This design was run with a modified .lib file in place of the original IHP SG13G2 PDK's. Gate delays, capacitances and power were changed (see the excerpt below), so these are not the results of the original IHP SG13G2. The PDK's .lef, .gds and wire RC files are unchanged.

===== src/rtl/stream_buffer_resp_if.sv =====
// Producer, consumer and read-port signals of the stream buffer responder.
// The slave modport is the buffer; the master modport is the producer/actor side.
interface stream_buffer_resp_if #(
  parameter int width = 10
);
  logic             wr_en;
  logic [width-1:0] wr_data;
  logic             flush_in;
  logic             release_in;
  logic             rd_en;
  logic [width-1:0] rd_addr;
  logic [width-1:0] data_out;
  logic             data_valid;
  logic             rd_err;
  logic             wr_drop;
  logic             ready_out;
  logic [width-1:0] length_out;

  modport slave (
    input  wr_en, wr_data, flush_in, release_in, rd_en, rd_addr,
    output data_out, data_valid, rd_err, wr_drop, ready_out, length_out
  );

  modport master (
    output wr_en, wr_data, flush_in, release_in, rd_en, rd_addr,
    input  data_out, data_valid, rd_err, wr_drop, ready_out, length_out
  );
endinterface


===== src/rtl/stream_buffer_resp.sv =====
// Block buffer: filled sequentially by a producer, then read randomly by a
// computation actor with one-cycle registered responses until released.
//
//   state  | meaning
//   -------+-------------------------------------------------------------
//   FILL   | accepting writes into mem[wr_ptr]; reads answered with rd_err
//   LOADED | block closed, length_out = wr_ptr; reads served, writes dropped
module stream_buffer_resp #(
  parameter int size  = 5,
  parameter int width = 10
) (
  input  logic clk,
  input  logic rst,
  stream_buffer_resp_if.slave bus
);

  localparam int PTR_W = $clog2(size + 1);

  typedef enum logic {FILL, LOADED} state_t;

  state_t           state_q, state_d;
  logic [PTR_W-1:0] wr_ptr_q, wr_ptr_d;
  logic [width-1:0] mem_q [size];
  logic [width-1:0] mem_d [size];
  logic [width-1:0] data_out_q, data_out_d;
  logic             data_valid_q, data_valid_d;
  logic             rd_err_q, rd_err_d;
  logic             wr_drop_q, wr_drop_d;

  logic [PTR_W-1:0] wr_ptr_inc;
  logic [width-1:0] length;
  logic [width-1:0] rd_word;
  logic             addr_ok;

  assign wr_ptr_inc = wr_ptr_q + PTR_W'(1);
  assign length     = {{(width-PTR_W){1'b0}}, wr_ptr_q};
  assign addr_ok    = (bus.rd_addr < length);

  // Explicit mux keeps out-of-array addresses from ever indexing mem_q.
  always_comb begin
    rd_word = '0;
    for (int i = 0; i < size; i++) begin
      if (bus.rd_addr == width'(i)) rd_word = mem_q[i];
    end
  end

  always_comb begin
    state_d      = state_q;
    wr_ptr_d     = wr_ptr_q;
    mem_d        = mem_q;
    data_out_d   = data_out_q;
    data_valid_d = 1'b0;
    rd_err_d     = 1'b0;
    wr_drop_d    = 1'b0;

    case (state_q)
      FILL: begin
        if (bus.wr_en) begin
          for (int i = 0; i < size; i++) begin
            if (wr_ptr_q == PTR_W'(i)) mem_d[i] = bus.wr_data;
          end
          wr_ptr_d = wr_ptr_inc;
          if (wr_ptr_inc == PTR_W'(size) || bus.flush_in) state_d = LOADED;
        end else if (bus.flush_in && wr_ptr_q != '0) begin
          state_d = LOADED;
        end
        if (bus.rd_en) rd_err_d = 1'b1;
      end
      LOADED: begin
        if (bus.wr_en) wr_drop_d = 1'b1;
        if (bus.rd_en) begin
          if (addr_ok) begin
            data_out_d   = rd_word;
            data_valid_d = 1'b1;
          end else begin
            data_out_d = '0;
            rd_err_d   = 1'b1;
          end
        end
        // A read in the release cycle is still served from the old block.
        if (bus.release_in) begin
          state_d  = FILL;
          wr_ptr_d = '0;
        end
      end
      default: state_d = FILL;
    endcase
  end

  always_ff @(posedge clk or negedge rst) begin
    if (!rst) begin
      state_q      <= FILL;
      wr_ptr_q     <= '0;
      mem_q        <= '{default: '0};
      data_out_q   <= '0;
      data_valid_q <= 1'b0;
      rd_err_q     <= 1'b0;
      wr_drop_q    <= 1'b0;
    end else begin
      state_q      <= state_d;
      wr_ptr_q     <= wr_ptr_d;
      mem_q        <= mem_d;
      data_out_q   <= data_out_d;
      data_valid_q <= data_valid_d;
      rd_err_q     <= rd_err_d;
      wr_drop_q    <= wr_drop_d;
    end
  end

  assign bus.data_out   = data_out_q;
  assign bus.data_valid = data_valid_q;
  assign bus.rd_err     = rd_err_q;
  assign bus.wr_drop    = wr_drop_q;
  assign bus.ready_out  = (state_q == LOADED);
  assign bus.length_out = length;

endmodule


===== src/flat_wrapper.sv =====
// flat-port wrapper written by rule: the top's interface ports become plain ports
module stream_buffer_resp_flat 
#(
  parameter int size  = 5,
  parameter int width = 10
)
  (clk, rst, bus_wr_en, bus_wr_data, bus_flush_in, bus_release_in, bus_rd_en, bus_rd_addr, bus_data_out, bus_data_valid, bus_rd_err, bus_wr_drop, bus_ready_out, bus_length_out);
  stream_buffer_resp_if #(.width(width)) bus_i ();
  input  logic clk;
  input  logic rst;
  input wire logic [$bits(bus_i.wr_en)-1:0] bus_wr_en;
  input wire logic [$bits(bus_i.wr_data)-1:0] bus_wr_data;
  input wire logic [$bits(bus_i.flush_in)-1:0] bus_flush_in;
  input wire logic [$bits(bus_i.release_in)-1:0] bus_release_in;
  input wire logic [$bits(bus_i.rd_en)-1:0] bus_rd_en;
  input wire logic [$bits(bus_i.rd_addr)-1:0] bus_rd_addr;
  output wire logic [$bits(bus_i.data_out)-1:0] bus_data_out;
  output wire logic [$bits(bus_i.data_valid)-1:0] bus_data_valid;
  output wire logic [$bits(bus_i.rd_err)-1:0] bus_rd_err;
  output wire logic [$bits(bus_i.wr_drop)-1:0] bus_wr_drop;
  output wire logic [$bits(bus_i.ready_out)-1:0] bus_ready_out;
  output wire logic [$bits(bus_i.length_out)-1:0] bus_length_out;
  assign bus_i.wr_en = bus_wr_en;
  assign bus_i.wr_data = bus_wr_data;
  assign bus_i.flush_in = bus_flush_in;
  assign bus_i.release_in = bus_release_in;
  assign bus_i.rd_en = bus_rd_en;
  assign bus_i.rd_addr = bus_rd_addr;
  assign bus_data_out = bus_i.data_out;
  assign bus_data_valid = bus_i.data_valid;
  assign bus_rd_err = bus_i.rd_err;
  assign bus_wr_drop = bus_i.wr_drop;
  assign bus_ready_out = bus_i.ready_out;
  assign bus_length_out = bus_i.length_out;
  stream_buffer_resp #(.size(size), .width(width)) u_core (.clk(clk), .rst(rst), .bus(bus_i));
endmodule

===== config.mk =====
export PLATFORM = ihp-sg13g2
export DESIGN_NAME = stream_buffer_resp_flat
export DESIGN_NICKNAME = d
export VERILOG_FILES = /design/src/rtl/stream_buffer_resp_if.sv /design/src/rtl/stream_buffer_resp.sv /design/src/flat_wrapper.sv
export SDC_FILE = /design/constraint.sdc
export NUM_CORES = 1
export LEC_CHECK = 0
export ABC_CLOCK_PERIOD_IN_PS = 850
export BUFFER_PORTS_ARGS = -buffer_cell sg13g2_buf_2
export CAP_MARGIN = 20
export CORE_MARGIN = 20
export CORE_UTILIZATION = 40
export DETAILED_ROUTE_END_ITERATION = 16
export LIB_FILES = /design/modified/sg13g2_stdcell_typ_1p20V_25C.lib
export PLACE_DENSITY = 0.62
export SLEW_MARGIN = 20
export SYNTH_ARGS = -nofsm -noshare
export SYNTH_HDL_FRONTEND = slang
export SYNTH_SLANG_ARGS = --single-unit

===== constraint.sdc =====
create_clock -name clk -period 0.85 [get_ports clk]
set_input_delay 0 -clock clk [delete_from_list [all_inputs] [get_ports clk]]
set_output_delay 0 -clock clk [all_outputs]
set_load 0.005 [all_outputs]

===== ihp-sg13g2_excerpts/config.mk =====
# Some lines of ihp-sg13g2/config.mk
# A value set with ?= is a default, which the design's own settings replace.
export DONT_USE_CELLS += \
sg13g2_lgcp_1 \
sg13g2_sighold \
sg13g2_slgcp_1 \
sg13g2_dfrbp_2
export IO_PLACER_V ?= Metal2
export IO_PLACER_H ?= Metal3
export MIN_ROUTING_LAYER    ?= Metal2
export MAX_ROUTING_LAYER    ?= Metal5

===== ihp-sg13g2_excerpts/tech.lef =====
# Some lines of ihp-sg13g2/lef/sg13g2_tech.lef
LAYER Metal1
  TYPE ROUTING ;
  DIRECTION HORIZONTAL ;
  PITCH 0.42 ;
  WIDTH 0.16 ;
END Metal1
LAYER Metal2
  TYPE ROUTING ;
  DIRECTION VERTICAL ;
  PITCH 0.48 ;
  WIDTH 0.20 ;
END Metal2
LAYER Metal3
  TYPE ROUTING ;
  DIRECTION HORIZONTAL ;
  PITCH 0.42 ;
  WIDTH 0.20 ;
END Metal3
LAYER Metal4
  TYPE ROUTING ;
  DIRECTION VERTICAL ;
  PITCH 0.48 ;
  WIDTH 0.20 ;
END Metal4
LAYER Metal5
  TYPE ROUTING ;
  DIRECTION HORIZONTAL ;
  PITCH 0.42 ;
  WIDTH 0.20 ;
END Metal5
# Some lines of ihp-sg13g2/lef/sg13g2_stdcell.lef
SITE CoreSite
  CLASS CORE ;
  SIZE 0.48 BY 3.78 ;
END CoreSite

===== ihp-sg13g2_excerpts/setRC.tcl =====
# Some lines of ihp-sg13g2/setRC.tcl
# Resistance in kohm and capacitance in pF, per um of wire. Final timing uses extracted values instead.
set_layer_rc -layer Metal2 -resistance 2.53519E-03 -capacitance 1.69121E-04
set_layer_rc -layer Metal3 -resistance 1.54329E-03 -capacitance 1.82832E-04
set_layer_rc -layer Metal4 -resistance 6.31424E-04 -capacitance 1.66454E-04
set_layer_rc -layer Metal5 -resistance 6.84051E-04 -capacitance 8.57431E-05
set_wire_rc -signal -resistance 2.07259E-03 -capacitance 1.73072E-04
set_wire_rc -clock -resistance 2.48603E-03 -capacitance 1.44812E-04

===== ihp-sg13g2_excerpts/modified/cells.lib =====
/* modified .lib: these are not the original PDK's values */
/* An excerpt, not the whole library; the values are the modified ones that the flow read. Cells:
   for some kinds of gate, the type with the most instances after synthesis. Some cells of the worst
   setup path after synthesis are included. Some of that path's arcs have their delay table, with
   only the index points near the path's slews and loads. Where several tables fit an arc's edges,
   the slowest sets its delay; tables that set no delay on this path are left out. Further tables
   are examples, with their first few index points only. Everything else is left out. */
/* /design/modified/sg13g2_stdcell_typ_1p20V_25C.lib (modified) */
library (sg13g2_stdcell_typ_1p20V_25C) {
  delay_model : table_lookup;
  capacitive_load_unit (1,pf);
  leakage_power_unit : "1pW";
  time_unit : "1ns";
  voltage_unit : "1V";
  nom_voltage : 1.2;
  power_lut_template (POWER_7x7ds1) {
    variable_1 : input_transition_time;
    variable_2 : total_output_net_capacitance;
  }
  lu_table_template (TIMING_DELAY_7x7ds1) {
    variable_1 : input_net_transition;
    variable_2 : total_output_net_capacitance;
  }
  power_lut_template (passive_POWER_7x1ds1) {
    variable_1 : input_transition_time;
  }
  cell (sg13g2_a22oi_1) {
    area : 10.8486;
    cell_leakage_power : 84.7077;
    pin (Y) {
      direction : "output";
      function : "!((A1*A2)+(B1*B2))";
      max_capacitance : 0.3;
      timing () {
        related_pin : "A1";
        timing_sense : negative_unate;
        timing_type : combinational;
        cell_rise (TIMING_DELAY_7x7ds1) {
          index_1 ("0.0186, 0.0966, 0.174");
          index_2 ("0.001, 0.0234");
          values ( \
            "0.045964, 0.157717", \
            "0.0697238, 0.186028", \
            "0.0838529, 0.209592" \
          );
        }
      }
      internal_power () {
        related_pin : "B2";
        rise_power (POWER_7x7ds1) {
          index_1 ("0.0186, 0.0966, 0.174");
          index_2 ("0.001, 0.0234");
          values ( \
            "0.00270429, 0.00295965", \
            "0.00242755, 0.00272335", \
            "0.00248232, 0.00270306" \
          );
        }
      }
    }
    pin (A1) {
      direction : "input";
      capacitance : 0.00238978;
      rise_capacitance : 0.00237204;
      fall_capacitance : 0.00240752;
    }
    pin (A2) {
      direction : "input";
      capacitance : 0.00238368;
      rise_capacitance : 0.00242324;
      fall_capacitance : 0.00234413;
    }
    pin (B1) {
      direction : "input";
      capacitance : 0.00233916;
      rise_capacitance : 0.00244479;
      fall_capacitance : 0.00223354;
    }
    pin (B2) {
      direction : "input";
      capacitance : 0.00232185;
      rise_capacitance : 0.00237067;
      fall_capacitance : 0.00227304;
    }
  }
  cell (sg13g2_and3_1) {
    area : 12.7008;
    cell_leakage_power : 197.994;
    pin (X) {
      direction : "output";
      function : "(A*B*C)";
      max_capacitance : 0.3;
    }
    pin (A) {
      direction : "input";
      capacitance : 0.00266251;
      rise_capacitance : 0.00265503;
      fall_capacitance : 0.00266997;
    }
    pin (B) {
      direction : "input";
      capacitance : 0.00264013;
      rise_capacitance : 0.00268436;
      fall_capacitance : 0.0025959;
    }
    pin (C) {
      direction : "input";
      capacitance : 0.0026486;
      rise_capacitance : 0.00270544;
      fall_capacitance : 0.00259177;
    }
  }
  cell (sg13g2_and4_1) {
    area : 14.5152;
    pin (X) {
      direction : "output";
      function : "(A*B*C*D)";
      max_capacitance : 0.3;
      timing () {
        related_pin : "D";
        timing_sense : positive_unate;
        timing_type : combinational;
        cell_rise (TIMING_DELAY_7x7ds1) {
          index_1 ("0.0186, 0.0966, 0.174");
          index_2 ("0.001, 0.0234");
          values ( \
            "0.153636, 0.244766", \
            "0.184381, 0.275933", \
            "0.206962, 0.299664" \
          );
        }
      }
    }
    pin (A) {
      direction : "input";
      capacitance : 0.00248826;
      rise_capacitance : 0.00247422;
      fall_capacitance : 0.0025023;
    }
    pin (B) {
      direction : "input";
      capacitance : 0.00262058;
      rise_capacitance : 0.00265677;
      fall_capacitance : 0.00258438;
    }
    pin (C) {
      direction : "input";
      capacitance : 0.00261575;
      rise_capacitance : 0.00266172;
      fall_capacitance : 0.00256978;
    }
    pin (D) {
      direction : "input";
      capacitance : 0.00262411;
      rise_capacitance : 0.00267999;
      fall_capacitance : 0.00256822;
    }
  }
  cell (sg13g2_buf_1) {
    area : 7.2576;
    cell_leakage_power : 92.6663;
    pin (X) {
      direction : "output";
      function : "A";
      max_capacitance : 0.3;
    }
    pin (A) {
      direction : "input";
      capacitance : 0.00224076;
      rise_capacitance : 0.0022698;
      fall_capacitance : 0.00221171;
    }
  }
  cell (sg13g2_buf_2) {
    area : 9.072;
    pin (X) {
      direction : "output";
      function : "A";
      max_capacitance : 0.6;
      timing () {
        related_pin : "A";
        timing_sense : positive_unate;
        timing_type : combinational;
        cell_fall (TIMING_DELAY_7x7ds1) {
          index_1 ("0.0186, 0.0966");
          index_2 ("0.001, 0.0468, 0.078");
          values ( \
            "0.066542, 0.133599, 0.1719", \
            "0.106088, 0.174562, 0.212955" \
          );
        }
      }
    }
    pin (A) {
      direction : "input";
      capacitance : 0.00259307;
      rise_capacitance : 0.00263637;
      fall_capacitance : 0.00254976;
    }
  }
  cell (sg13g2_buf_4) {
    area : 14.5152;
    pin (X) {
      direction : "output";
      function : "A";
      max_capacitance : 1.2;
      timing () {
        related_pin : "A";
        timing_sense : positive_unate;
        timing_type : combinational;
        cell_rise (TIMING_DELAY_7x7ds1) {
          index_1 ("0.0186, 0.0966, 0.174");
          index_2 ("0.001, 0.0936, 0.156");
          values ( \
            "0.0772403, 0.159654, 0.207638", \
            "0.122693, 0.206396, 0.25413", \
            "0.154855, 0.241254, 0.288804" \
          );
        }
      }
    }
    pin (A) {
      direction : "input";
      capacitance : 0.00366513;
      rise_capacitance : 0.00382061;
      fall_capacitance : 0.00350966;
    }
  }
  cell (sg13g2_dfrbpq_1) {
    area : 48.9888;
    cell_leakage_power : 668.776;
    pin (Q) {
      direction : "output";
      function : "IQ";
      max_capacitance : 0.3;
      timing () {
        related_pin : "CLK";
        timing_sense : non_unate;
        timing_type : rising_edge;
        cell_fall (TIMING_DELAY_7x7ds1) {
          index_1 ("0.0186, 0.0966");
          index_2 ("0.001, 0.0234");
          values ( \
            "0.114171, 0.154747", \
            "0.142002, 0.182671" \
          );
        }
      }
    }
    pin (CLK) {
      direction : "input";
      capacitance : 0.00216035;
      rise_capacitance : 0.00231609;
      fall_capacitance : 0.00197865;
      internal_power () {
        rise_power (passive_POWER_7x1ds1) {
          index_1 ("0.0186, 0.0966, 0.174");
          values ( \
            "0.00773276, 0.00746235, 0.00748083" \
          );
        }
      }
    }
    pin (D) {
      direction : "input";
      capacitance : 0.0011073;
      rise_capacitance : 0.00109943;
      fall_capacitance : 0.00111518;
    }
    pin (RESET_B) {
      direction : "input";
      capacitance : 0.00396759;
      rise_capacitance : 0.00397534;
      fall_capacitance : 0.00396114;
    }
    ff (IQ,IQN) {
      clear : "RESET_B'";
      clocked_on : "CLK";
      next_state : "D";
    }
  }
  cell (sg13g2_inv_1) {
    area : 5.4432;
    cell_leakage_power : 67.4134;
    pin (Y) {
      direction : "output";
      function : "!(A)";
      max_capacitance : 0.3;
      timing () {
        related_pin : "A";
        timing_sense : negative_unate;
        timing_type : combinational;
        cell_rise (TIMING_DELAY_7x7ds1) {
          index_1 ("0.0186, 0.0966, 0.174");
          index_2 ("0.001, 0.0234, 0.039");
          values ( \
            "0.0197421, 0.081501, 0.123012", \
            "0.0382401, 0.122284, 0.165448", \
            "0.0474809, 0.154589, 0.202788" \
          );
        }
      }
    }
    pin (A) {
      direction : "input";
      capacitance : 0.00246601;
      rise_capacitance : 0.00251051;
      fall_capacitance : 0.00242151;
    }
  }
  cell (sg13g2_mux2_1) {
    area : 18.144;
    cell_leakage_power : 204.461;
    pin (X) {
      direction : "output";
      function : "(!S*A0)+(S*A1)";
      max_capacitance : 0.3;
      timing () {
        related_pin : "S";
        timing_sense : negative_unate;
        timing_type : combinational;
        when : "(A0 * !A1)";
        cell_fall (TIMING_DELAY_7x7ds1) {
          index_1 ("0.0186, 0.0966");
          index_2 ("0.001, 0.0234, 0.039");
          values ( \
            "0.0928667, 0.137138, 0.161343", \
            "0.115235, 0.159458, 0.183745" \
          );
        }
      }
      internal_power () {
        related_pin : "S";
        rise_power (POWER_7x7ds1) {
          index_1 ("0.0186, 0.0966");
          index_2 ("0.001, 0.0234");
          values ( \
            "0.00680758, 0.00709303", \
            "0.00673907, 0.00701005" \
          );
        }
      }
    }
    pin (A0) {
      direction : "input";
      capacitance : 0.00244688;
      rise_capacitance : 0.00248425;
      fall_capacitance : 0.00240951;
    }
    pin (A1) {
      direction : "input";
      capacitance : 0.00253846;
      rise_capacitance : 0.00257567;
      fall_capacitance : 0.00250124;
    }
    pin (S) {
      direction : "input";
      capacitance : 0.00444427;
      rise_capacitance : 0.004485;
      fall_capacitance : 0.00440355;
    }
  }
  cell (sg13g2_nand2_1) {
    area : 7.2576;
    cell_leakage_power : 106.432;
    pin (Y) {
      direction : "output";
      function : "!(A*B)";
      max_capacitance : 0.3;
      timing () {
        related_pin : "A";
        timing_sense : negative_unate;
        timing_type : combinational;
        cell_rise (TIMING_DELAY_7x7ds1) {
          index_1 ("0.0186, 0.0966, 0.174");
          index_2 ("0.001, 0.0234, 0.039");
          values ( \
            "0.0147667, 0.0564592, 0.0845624", \
            "0.0284086, 0.0841834, 0.113289", \
            "0.0352165, 0.10615, 0.138732" \
          );
        }
      }
    }
    pin (A) {
      direction : "input";
      capacitance : 0.0024819;
      rise_capacitance : 0.00251777;
      fall_capacitance : 0.00244603;
    }
    pin (B) {
      direction : "input";
      capacitance : 0.00256118;
      rise_capacitance : 0.00266259;
      fall_capacitance : 0.00245977;
    }
  }
  cell (sg13g2_nor2b_1) {
    area : 9.072;
    cell_leakage_power : 89.878;
    pin (Y) {
      direction : "output";
      function : "!(A+!B_N)";
      max_capacitance : 0.3;
      timing () {
        related_pin : "A";
        timing_sense : negative_unate;
        timing_type : combinational;
        cell_rise (TIMING_DELAY_7x7ds1) {
          index_1 ("0.0186, 0.0966");
          index_2 ("0.001, 0.0234");
          values ( \
            "0.0356752, 0.169769", \
            "0.0588366, 0.205394" \
          );
        }
      }
    }
    pin (A) {
      direction : "input";
      capacitance : 0.00304042;
      rise_capacitance : 0.00311728;
      fall_capacitance : 0.00296356;
    }
    pin (B_N) {
      direction : "input";
      capacitance : 0.00235657;
      rise_capacitance : 0.00238798;
      fall_capacitance : 0.00232517;
    }
  }
  cell (sg13g2_o21ai_1) {
    area : 9.072;
    cell_leakage_power : 151.968;
    pin (Y) {
      direction : "output";
      function : "!((A1+A2)*B1)";
      max_capacitance : 0.3;
      timing () {
        related_pin : "A1";
        timing_sense : negative_unate;
        timing_type : combinational;
        cell_rise (TIMING_DELAY_7x7ds1) {
          index_1 ("0.0186, 0.0966");
          index_2 ("0.001, 0.0234");
          values ( \
            "0.0701836, 0.234808", \
            "0.100116, 0.268834" \
          );
        }
      }
    }
    pin (A1) {
      direction : "input";
      capacitance : 0.00259609;
      rise_capacitance : 0.00266742;
      fall_capacitance : 0.00252477;
    }
    pin (A2) {
      direction : "input";
      capacitance : 0.00257226;
      rise_capacitance : 0.00271621;
      fall_capacitance : 0.00242832;
    }
    pin (B1) {
      direction : "input";
      capacitance : 0.00247142;
      rise_capacitance : 0.00254071;
      fall_capacitance : 0.00240212;
    }
  }
  cell (sg13g2_or2_1) {
    area : 9.072;
    cell_leakage_power : 70.0859;
    pin (X) {
      direction : "output";
      function : "(A+B)";
      max_capacitance : 0.3;
      timing () {
        related_pin : "A";
        timing_sense : positive_unate;
        timing_type : combinational;
        cell_rise (TIMING_DELAY_7x7ds1) {
          index_1 ("0.0186, 0.0966");
          index_2 ("0.001, 0.0234, 0.039");
          values ( \
            "0.0501664, 0.108883, 0.147539", \
            "0.0832421, 0.142425, 0.181127" \
          );
        }
      }
    }
    pin (A) {
      direction : "input";
      capacitance : 0.00180219;
      rise_capacitance : 0.00179529;
      fall_capacitance : 0.00180908;
    }
    pin (B) {
      direction : "input";
      capacitance : 0.0016769;
      rise_capacitance : 0.00171474;
      fall_capacitance : 0.00163905;
    }
  }
  cell (sg13g2_tielo) {
    area : 7.2576;
    cell_leakage_power : 59.005;
    pin (L_LO) {
      direction : "output";
      function : "0";
    }
  }
}

# results with the modified .lib
The excerpt's cells in the synthesized netlist
{"cell_type": "dfrbpq_1", "n": 67, "area_um2": 3282.2}
{"cell_type": "mux2_1", "n": 56, "area_um2": 1016.1}
{"cell_type": "a22oi_1", "n": 20, "area_um2": 217.0}
{"cell_type": "nand2_1", "n": 19, "area_um2": 137.9}
{"cell_type": "buf_1", "n": 12, "area_um2": 87.1}
{"cell_type": "and3_1", "n": 11, "area_um2": 139.7}
{"cell_type": "o21ai_1", "n": 7, "area_um2": 63.5}
{"cell_type": "buf_2", "n": 6, "area_um2": 54.4}
{"cell_type": "nor2b_1", "n": 6, "area_um2": 54.4}
{"cell_type": "inv_1", "n": 4, "area_um2": 21.8}
{"cell_type": "buf_4", "n": 2, "area_um2": 29.0}
{"cell_type": "or2_1", "n": 2, "area_um2": 18.1}
{"cell_type": "and4_1", "n": 1, "area_um2": 14.5}
{"cell_type": "tielo", "n": 1, "area_um2": 7.3}
{"cell_type": "types not in the excerpt (13)", "n": 47, "area_um2": 675.0}
{"cell_type": "total", "n": 261, "area_um2": 5818.0}

Slew, load and delay along the worst setup path after synthesis
No wires, ideal clock.
{"block": "synth_launch", "path_type": "reg-to-reg", "launch_clk_at_ns": 0.0000}
{"cell_type": "dfrbpq_1", "pins": "CLK -> Q", "edge_in_out": "rise -> fall", "input_slew_ns": 0.0000, "fanout": 3, "load_cap_pF": 0.0094, "arc_delay_ns": 0.1228}
{"cell_type": "buf_2", "pins": "A -> X", "edge_in_out": "fall -> fall", "input_slew_ns": 0.0287, "fanout": 10, "load_cap_pF": 0.0273, "arc_delay_ns": 0.1102}
{"cell_type": "nor2b_1", "pins": "A -> Y", "edge_in_out": "fall -> rise", "input_slew_ns": 0.0588, "fanout": 2, "load_cap_pF": 0.0054, "arc_delay_ns": 0.0749}
{"cell_type": "and4_1", "pins": "D -> X", "edge_in_out": "rise -> rise", "input_slew_ns": 0.0704, "fanout": 1, "load_cap_pF": 0.0038, "arc_delay_ns": 0.1856}
{"cell_type": "buf_4", "pins": "A -> X", "edge_in_out": "rise -> rise", "input_slew_ns": 0.0465, "fanout": 10, "load_cap_pF": 0.0448, "arc_delay_ns": 0.1327}
{"cell_type": "mux2_1", "pins": "S -> X", "edge_in_out": "rise -> fall", "input_slew_ns": 0.0670, "fanout": 1, "load_cap_pF": 0.0011, "arc_delay_ns": 0.1070}
{"block": "synth_capture", "t_arrival_ns": 0.7332, "required_time_ns": 0.7629, "slack_ns": 0.0297}

# results with the modified .lib
==> flow_results.xml <==
<?xml version="1.0" encoding="UTF-8"?>
<metrics>
  <group name="power_and_ir_drop">
    <metric name="vdd_ir_max" unit="V">0.0147</metric>
    <metric name="powerDensity" unit="nW/µm²">1140</metric>
    <metric name="share_of_total_power_in_combinational_logic" unit="%">21.5</metric>
    <metric name="sw_frac_of_total" unit="%">23.2</metric>
    <metric name="p_int" unit="µW">6550</metric>
    <metric name="switchingPower" unit="µW">1980</metric>
    <metric name="power_leakage" unit="µW">0.474</metric>
    <metric name="post-layout-total-power" unit="µW">8530</metric>
    <metric name="pwr-share-clk" unit="%">24.5</metric>
    <metric name="seq_power_share" unit="%">54.0</metric>
  </group>
  <group name="status">
    <metric name="violations_in_the_final_reports" unit="">negative hold slack, max-fanout violations</metric>
    <metric name="outcome" unit="">finished, violations left</metric>
  </group>
  <group name="routing">
    <metric name="routed_wirelength" unit="mm">11.6</metric>
    <metric name="initialDrtViolationCount" unit="">121</metric>
    <metric name="wl_metal4" unit="µm">127</metric>
    <metric name="drt-metal2-wl" unit="mm">6.10</metric>
    <metric name="ant_nets" unit="">0</metric>
    <metric name="vias_per_instance" unit="">6.28</metric>
    <metric name="detail_route.first_pass.iterations" unit="">4</metric>
    <metric name="wire_per_inst" unit="µm">30.0</metric>
    <metric name="remaining_drc_errors" unit="">0</metric>
    <metric name="detailroute.wirelength.metal3" unit="mm">5.37</metric>
    <metric name="dr_vias" unit="">2432</metric>
  </group>
  <group name="run">
    <metric name="drv_cap" unit="">0</metric>
  </group>
  <group name="synth">
    <metric name="ys_dominant_reg_cell" unit="">sg13g2_dfrbpq_1</metric>
    <metric name="synthDominantCellAreaShare" unit="%">56.4</metric>
    <metric name="synth.lib_cells_used.distinct" unit="">27</metric>
    <metric name="synthesis.yosys.warnings" unit="">1</metric>
    <metric name="synth.area.top_cells" unit="">sg13g2_dfrbpq_1 (56%), sg13g2_mux2_1 (17%), sg13g2_mux4_1 (4.6%)</metric>
    <metric name="ys_top_cells_by_count" unit="">sg13g2_dfrbpq_1 (67), sg13g2_mux2_1 (56), sg13g2_a22oi_1 (20)</metric>
    <metric name="synth-seq-area-share" unit="%">56.4</metric>
    <metric name="synth-seq-cells" unit="">67</metric>
    <metric name="most_common_cell_in_the_synthesized_netlist" unit="">sg13g2_dfrbpq_1</metric>
    <metric name="synth_top_area_cell" unit="">sg13g2_dfrbpq_1</metric>
    <metric name="synthesis.instances" unit="">261</metric>
    <metric name="syn_area_per_cell" unit="µm²">22.3</metric>
    <metric name="mappedNetlistArea" unit="µm²">5820</metric>
  </group>
  <group name="clocking">
    <metric name="clk_pin_slew" unit="ns">0.04</metric>
    <metric name="numCtsBuffers" unit="">17</metric>
    <metric name="h_tree_level_count" unit="">4</metric>
    <metric name="post_cts_hold_buffer_count" unit="">21</metric>
    <metric name="cts-root-buf" unit="">sg13g2_buf_4</metric>
    <metric name="insertion_delay" unit="ns">0.37</metric>
    <metric name="clkSinkCount" unit="">67</metric>
    <metric name="clk_path_buf_depth" unit="">2</metric>
    <metric name="tritoncts_clock_tree" unit="">built</metric>
  </group>
  <group name="layout">
    <metric name="design.final.nets" unit="">402</metric>
    <metric name="syn_to_final_growth" unit="%">28.8</metric>
    <metric name="post_route_cells_drive_above_1_share" unit="%">24.0</metric>
    <metric name="fin_area" unit="µm²">7490</metric>
    <metric name="fillers" unit="">763</metric>
    <metric name="antenna-diode-count" unit="">0</metric>
  </group>
  <group name="sta">
    <metric name="timing.hold.ws" unit="ns">-0.0498</metric>
    <metric name="finalCriticalPeriod" unit="ns">0.831</metric>
    <metric name="max_freq" unit="GHz">1.20</metric>
    <metric name="max-slew-margin-rel" unit="%">91.6</metric>
    <metric name="drv_slew" unit="">0</metric>
    <metric name="finalCritPeriodShare" unit="%">97.8</metric>
    <metric name="grt_setup_unrepaired" unit="">true</metric>
    <metric name="final.setup_skew" unit="ns">0.00254</metric>
    <metric name="drv_fanout" unit="">1</metric>
    <metric name="hold_viol_final" unit="">2</metric>
    <metric name="timing.final.setup_violations" unit="">0</metric>
    <metric name="tns" unit="ns">0</metric>
    <metric name="worst-slew-pin-transition" unit="ns">0.210</metric>
  </group>
  <group name="global_route">
    <metric name="grt.busiest_layer" unit="">Metal2</metric>
    <metric name="grt_use_total" unit="%">6.43</metric>
    <metric name="grt_use_metal4" unit="%">0</metric>
    <metric name="metal2_usage" unit="%">15.7</metric>
    <metric name="antenna_found_initial" unit="">0</metric>
    <metric name="grt_first_pass_wirelength" unit="mm">18.3</metric>
    <metric name="vias_in_the_first_global_route" unit="">2624</metric>
    <metric name="grt_max_degree" unit="">17</metric>
    <metric name="metal3_usage" unit="%">10.6</metric>
    <metric name="grt_remaining_overflow" unit="">0</metric>
  </group>
  <group name="floorplan">
    <metric name="design.portCount" unit="">50</metric>
    <metric name="initial_core_util" unit="%">41.4</metric>
    <metric name="die_area" unit="µm²">25800</metric>
    <metric name="placement_rows" unit="">31</metric>
    <metric name="die_span_in_y" unit="µm">161</metric>
    <metric name="die_wd" unit="µm">161</metric>
    <metric name="core_area" unit="µm²">14100</metric>
    <metric name="num_tap_cells" unit="">0</metric>
  </group>
  <group name="worst_setup_path">
    <metric name="cp_max_fo" unit="">6</metric>
    <metric name="cpMaxStageDelayCell" unit="">sg13g2_dlygate4sd3_1</metric>
    <metric name="worst_setup_path_start_kind" unit="">input pin</metric>
    <metric name="path_class" unit="">in -&gt; reg</metric>
    <metric name="critical_path_buf_inv_count" unit="">3</metric>
    <metric name="timing.critical_path.max_delay_family" unit="">buffers and inverters</metric>
    <metric name="cp_arrival" unit="ns">1.11</metric>
    <metric name="worst_ep_required_time" unit="ns">1.13</metric>
    <metric name="setup.worst_path.end_class" unit="">flop</metric>
    <metric name="worstPathCellList" unit="">dlygate4sd3_1 -&gt; buf_2 -&gt; nor2b_1 -&gt; and4_1 -&gt; buf_4 -&gt; mux2_1</metric>
    <metric name="crit_path_max_incr_delay" unit="ns">0.38</metric>
  </group>
  <group name="placed_design">
    <metric name="detailed_place_hpwl" unit="mm">8.70</metric>
    <metric name="placed_area" unit="µm²">6610</metric>
    <metric name="portBuffers" unit="">42</metric>
    <metric name="globalplace.congestion" unit="">0.516</metric>
  </group>
  <group name="hold_path">
    <metric name="min_path_type" unit="">in -&gt; reg</metric>
  </group>
</metrics>
[per-layer routing]
layer   up-vias  share of wire, %
Metal3       41                46
Metal5        -              0.14
Metal2     1144                53
Metal1     1240                 -
Metal4        7               1.1
[what timing repair did]
action | 4_1_cts | 5_1_grt
hold endpoints to repair | 75 | 2
gates resized for setup | 2 | 11
setup endpoints to repair | 7 | 52
setup buffers | 0 | 3
gates cloned | 0 | 0
pin swaps | 0 | 4
[metrics by stage]
| stage | setup WS [ns] | util, % | instances |
|---|---|---|---|
| 5_1_grt | -0.0286 | 53.3 | 387 |
| 4_1_cts | 0.00169 | 53.0 | 387 |
| 6_report | 0.0188 | 53.3 | 387 |
| 3_3_place_gp | 0.00356 | 47.0 | 336 |
| 3_5_place_dp | -0.0150 | 47.0 | 336 |
| 2_1_floorplan | 0.0297 | - | 267 |
[cell type report]
| class | instances | area [µm²] | share of cell area [%] |
|---|---|---|---|
| tie | 7 | 50.8 | 0.678 |
| clock buffer | 30 | 486 | 6.49 |
| inverter | 4 | 21.8 | 0.291 |
| multi-input combinational | 169 | 2350 | 31.4 |
| timing repair buffer | 110 | 1300 | 17.3 |
| sequential | 67 | 3290 | 43.8 |
[kinds of logic after synthesis]
group,Yosys count,share of synthesized area (%)
other,1,0.125
AO/OA/AOI/OAI,36,6.47
multiplexers,63,22.0
AND/OR/NAND/NOR,70,11.6
buffers and inverters,24,3.31
flip-flops,67,56.4
[worst register-to-register path, stage delays in order (launching register included)]
cell and delay (ns):
sg13g2_dfrbpq_2 0.15, sg13g2_nor2b_1 0.09, sg13g2_and4_1 0.22, sg13g2_buf_4 0.16
sg13g2_mux2_1 0.12
[flip-flops by register name (all words and copies together), names as in the netlist]
register	count
u_core.bus.data_valid	1
u_core.bus.ready_out	1
u_core.bus.data_out	10
u_core.mem_q	50
u_core.wr_ptr_q	3
u_core.bus.wr_drop	1
u_core.bus.rd_err	1
[power by group through the flow]
stage	clock network, µW	logic (µW)	registers, µW
detailed placement	0	1740	4630
finish	2090	1830	4610
floorplan	0	1150	4510
global route	2260	2030	4690
CTS	2130	1800	4600
global placement	0	1700	4610
[cells in the final DEF, fill, tap and decap left out, drive strengths merged]
cell           n
nor2b          7
nor4           3
dlygate4sd3   19
inv            4
or3            1
nor2           4
nor3           4
a21oi          5
mux2          56
nand2b         4
o21ai          7
dlygate4sd2    1
nand2         19
a21o           4
dfrbpq        67
tielo          7
buf          120
a22oi         20
mux4           7
and4           1
nand3          3
nand4          2
and3          11
and2           9
or2            2
[path summary, 6_finish.rpt]
path | from | cells past startpoint | to | slack (ns)
hold reg to reg | u_core.mem_q[46] | 1 | u_core.mem_q[46] | 0.22
setup / recovery | bus_wr_en | 6 | u_core.mem_q[22] | 0.02
setup reg to reg | u_core.bus.ready_out | 4 | u_core.mem_q[22] | 0.02
hold / removal | bus_rd_addr[6] | 5 | u_core.bus.data_out[2] | -0.05
max in group asynchronous | rst | 4 | u_core.mem_q[4] | 0.24
min in group asynchronous | rst | 2 | u_core.mem_q[21] | 0.25
(Power assumes the default switching activity.)
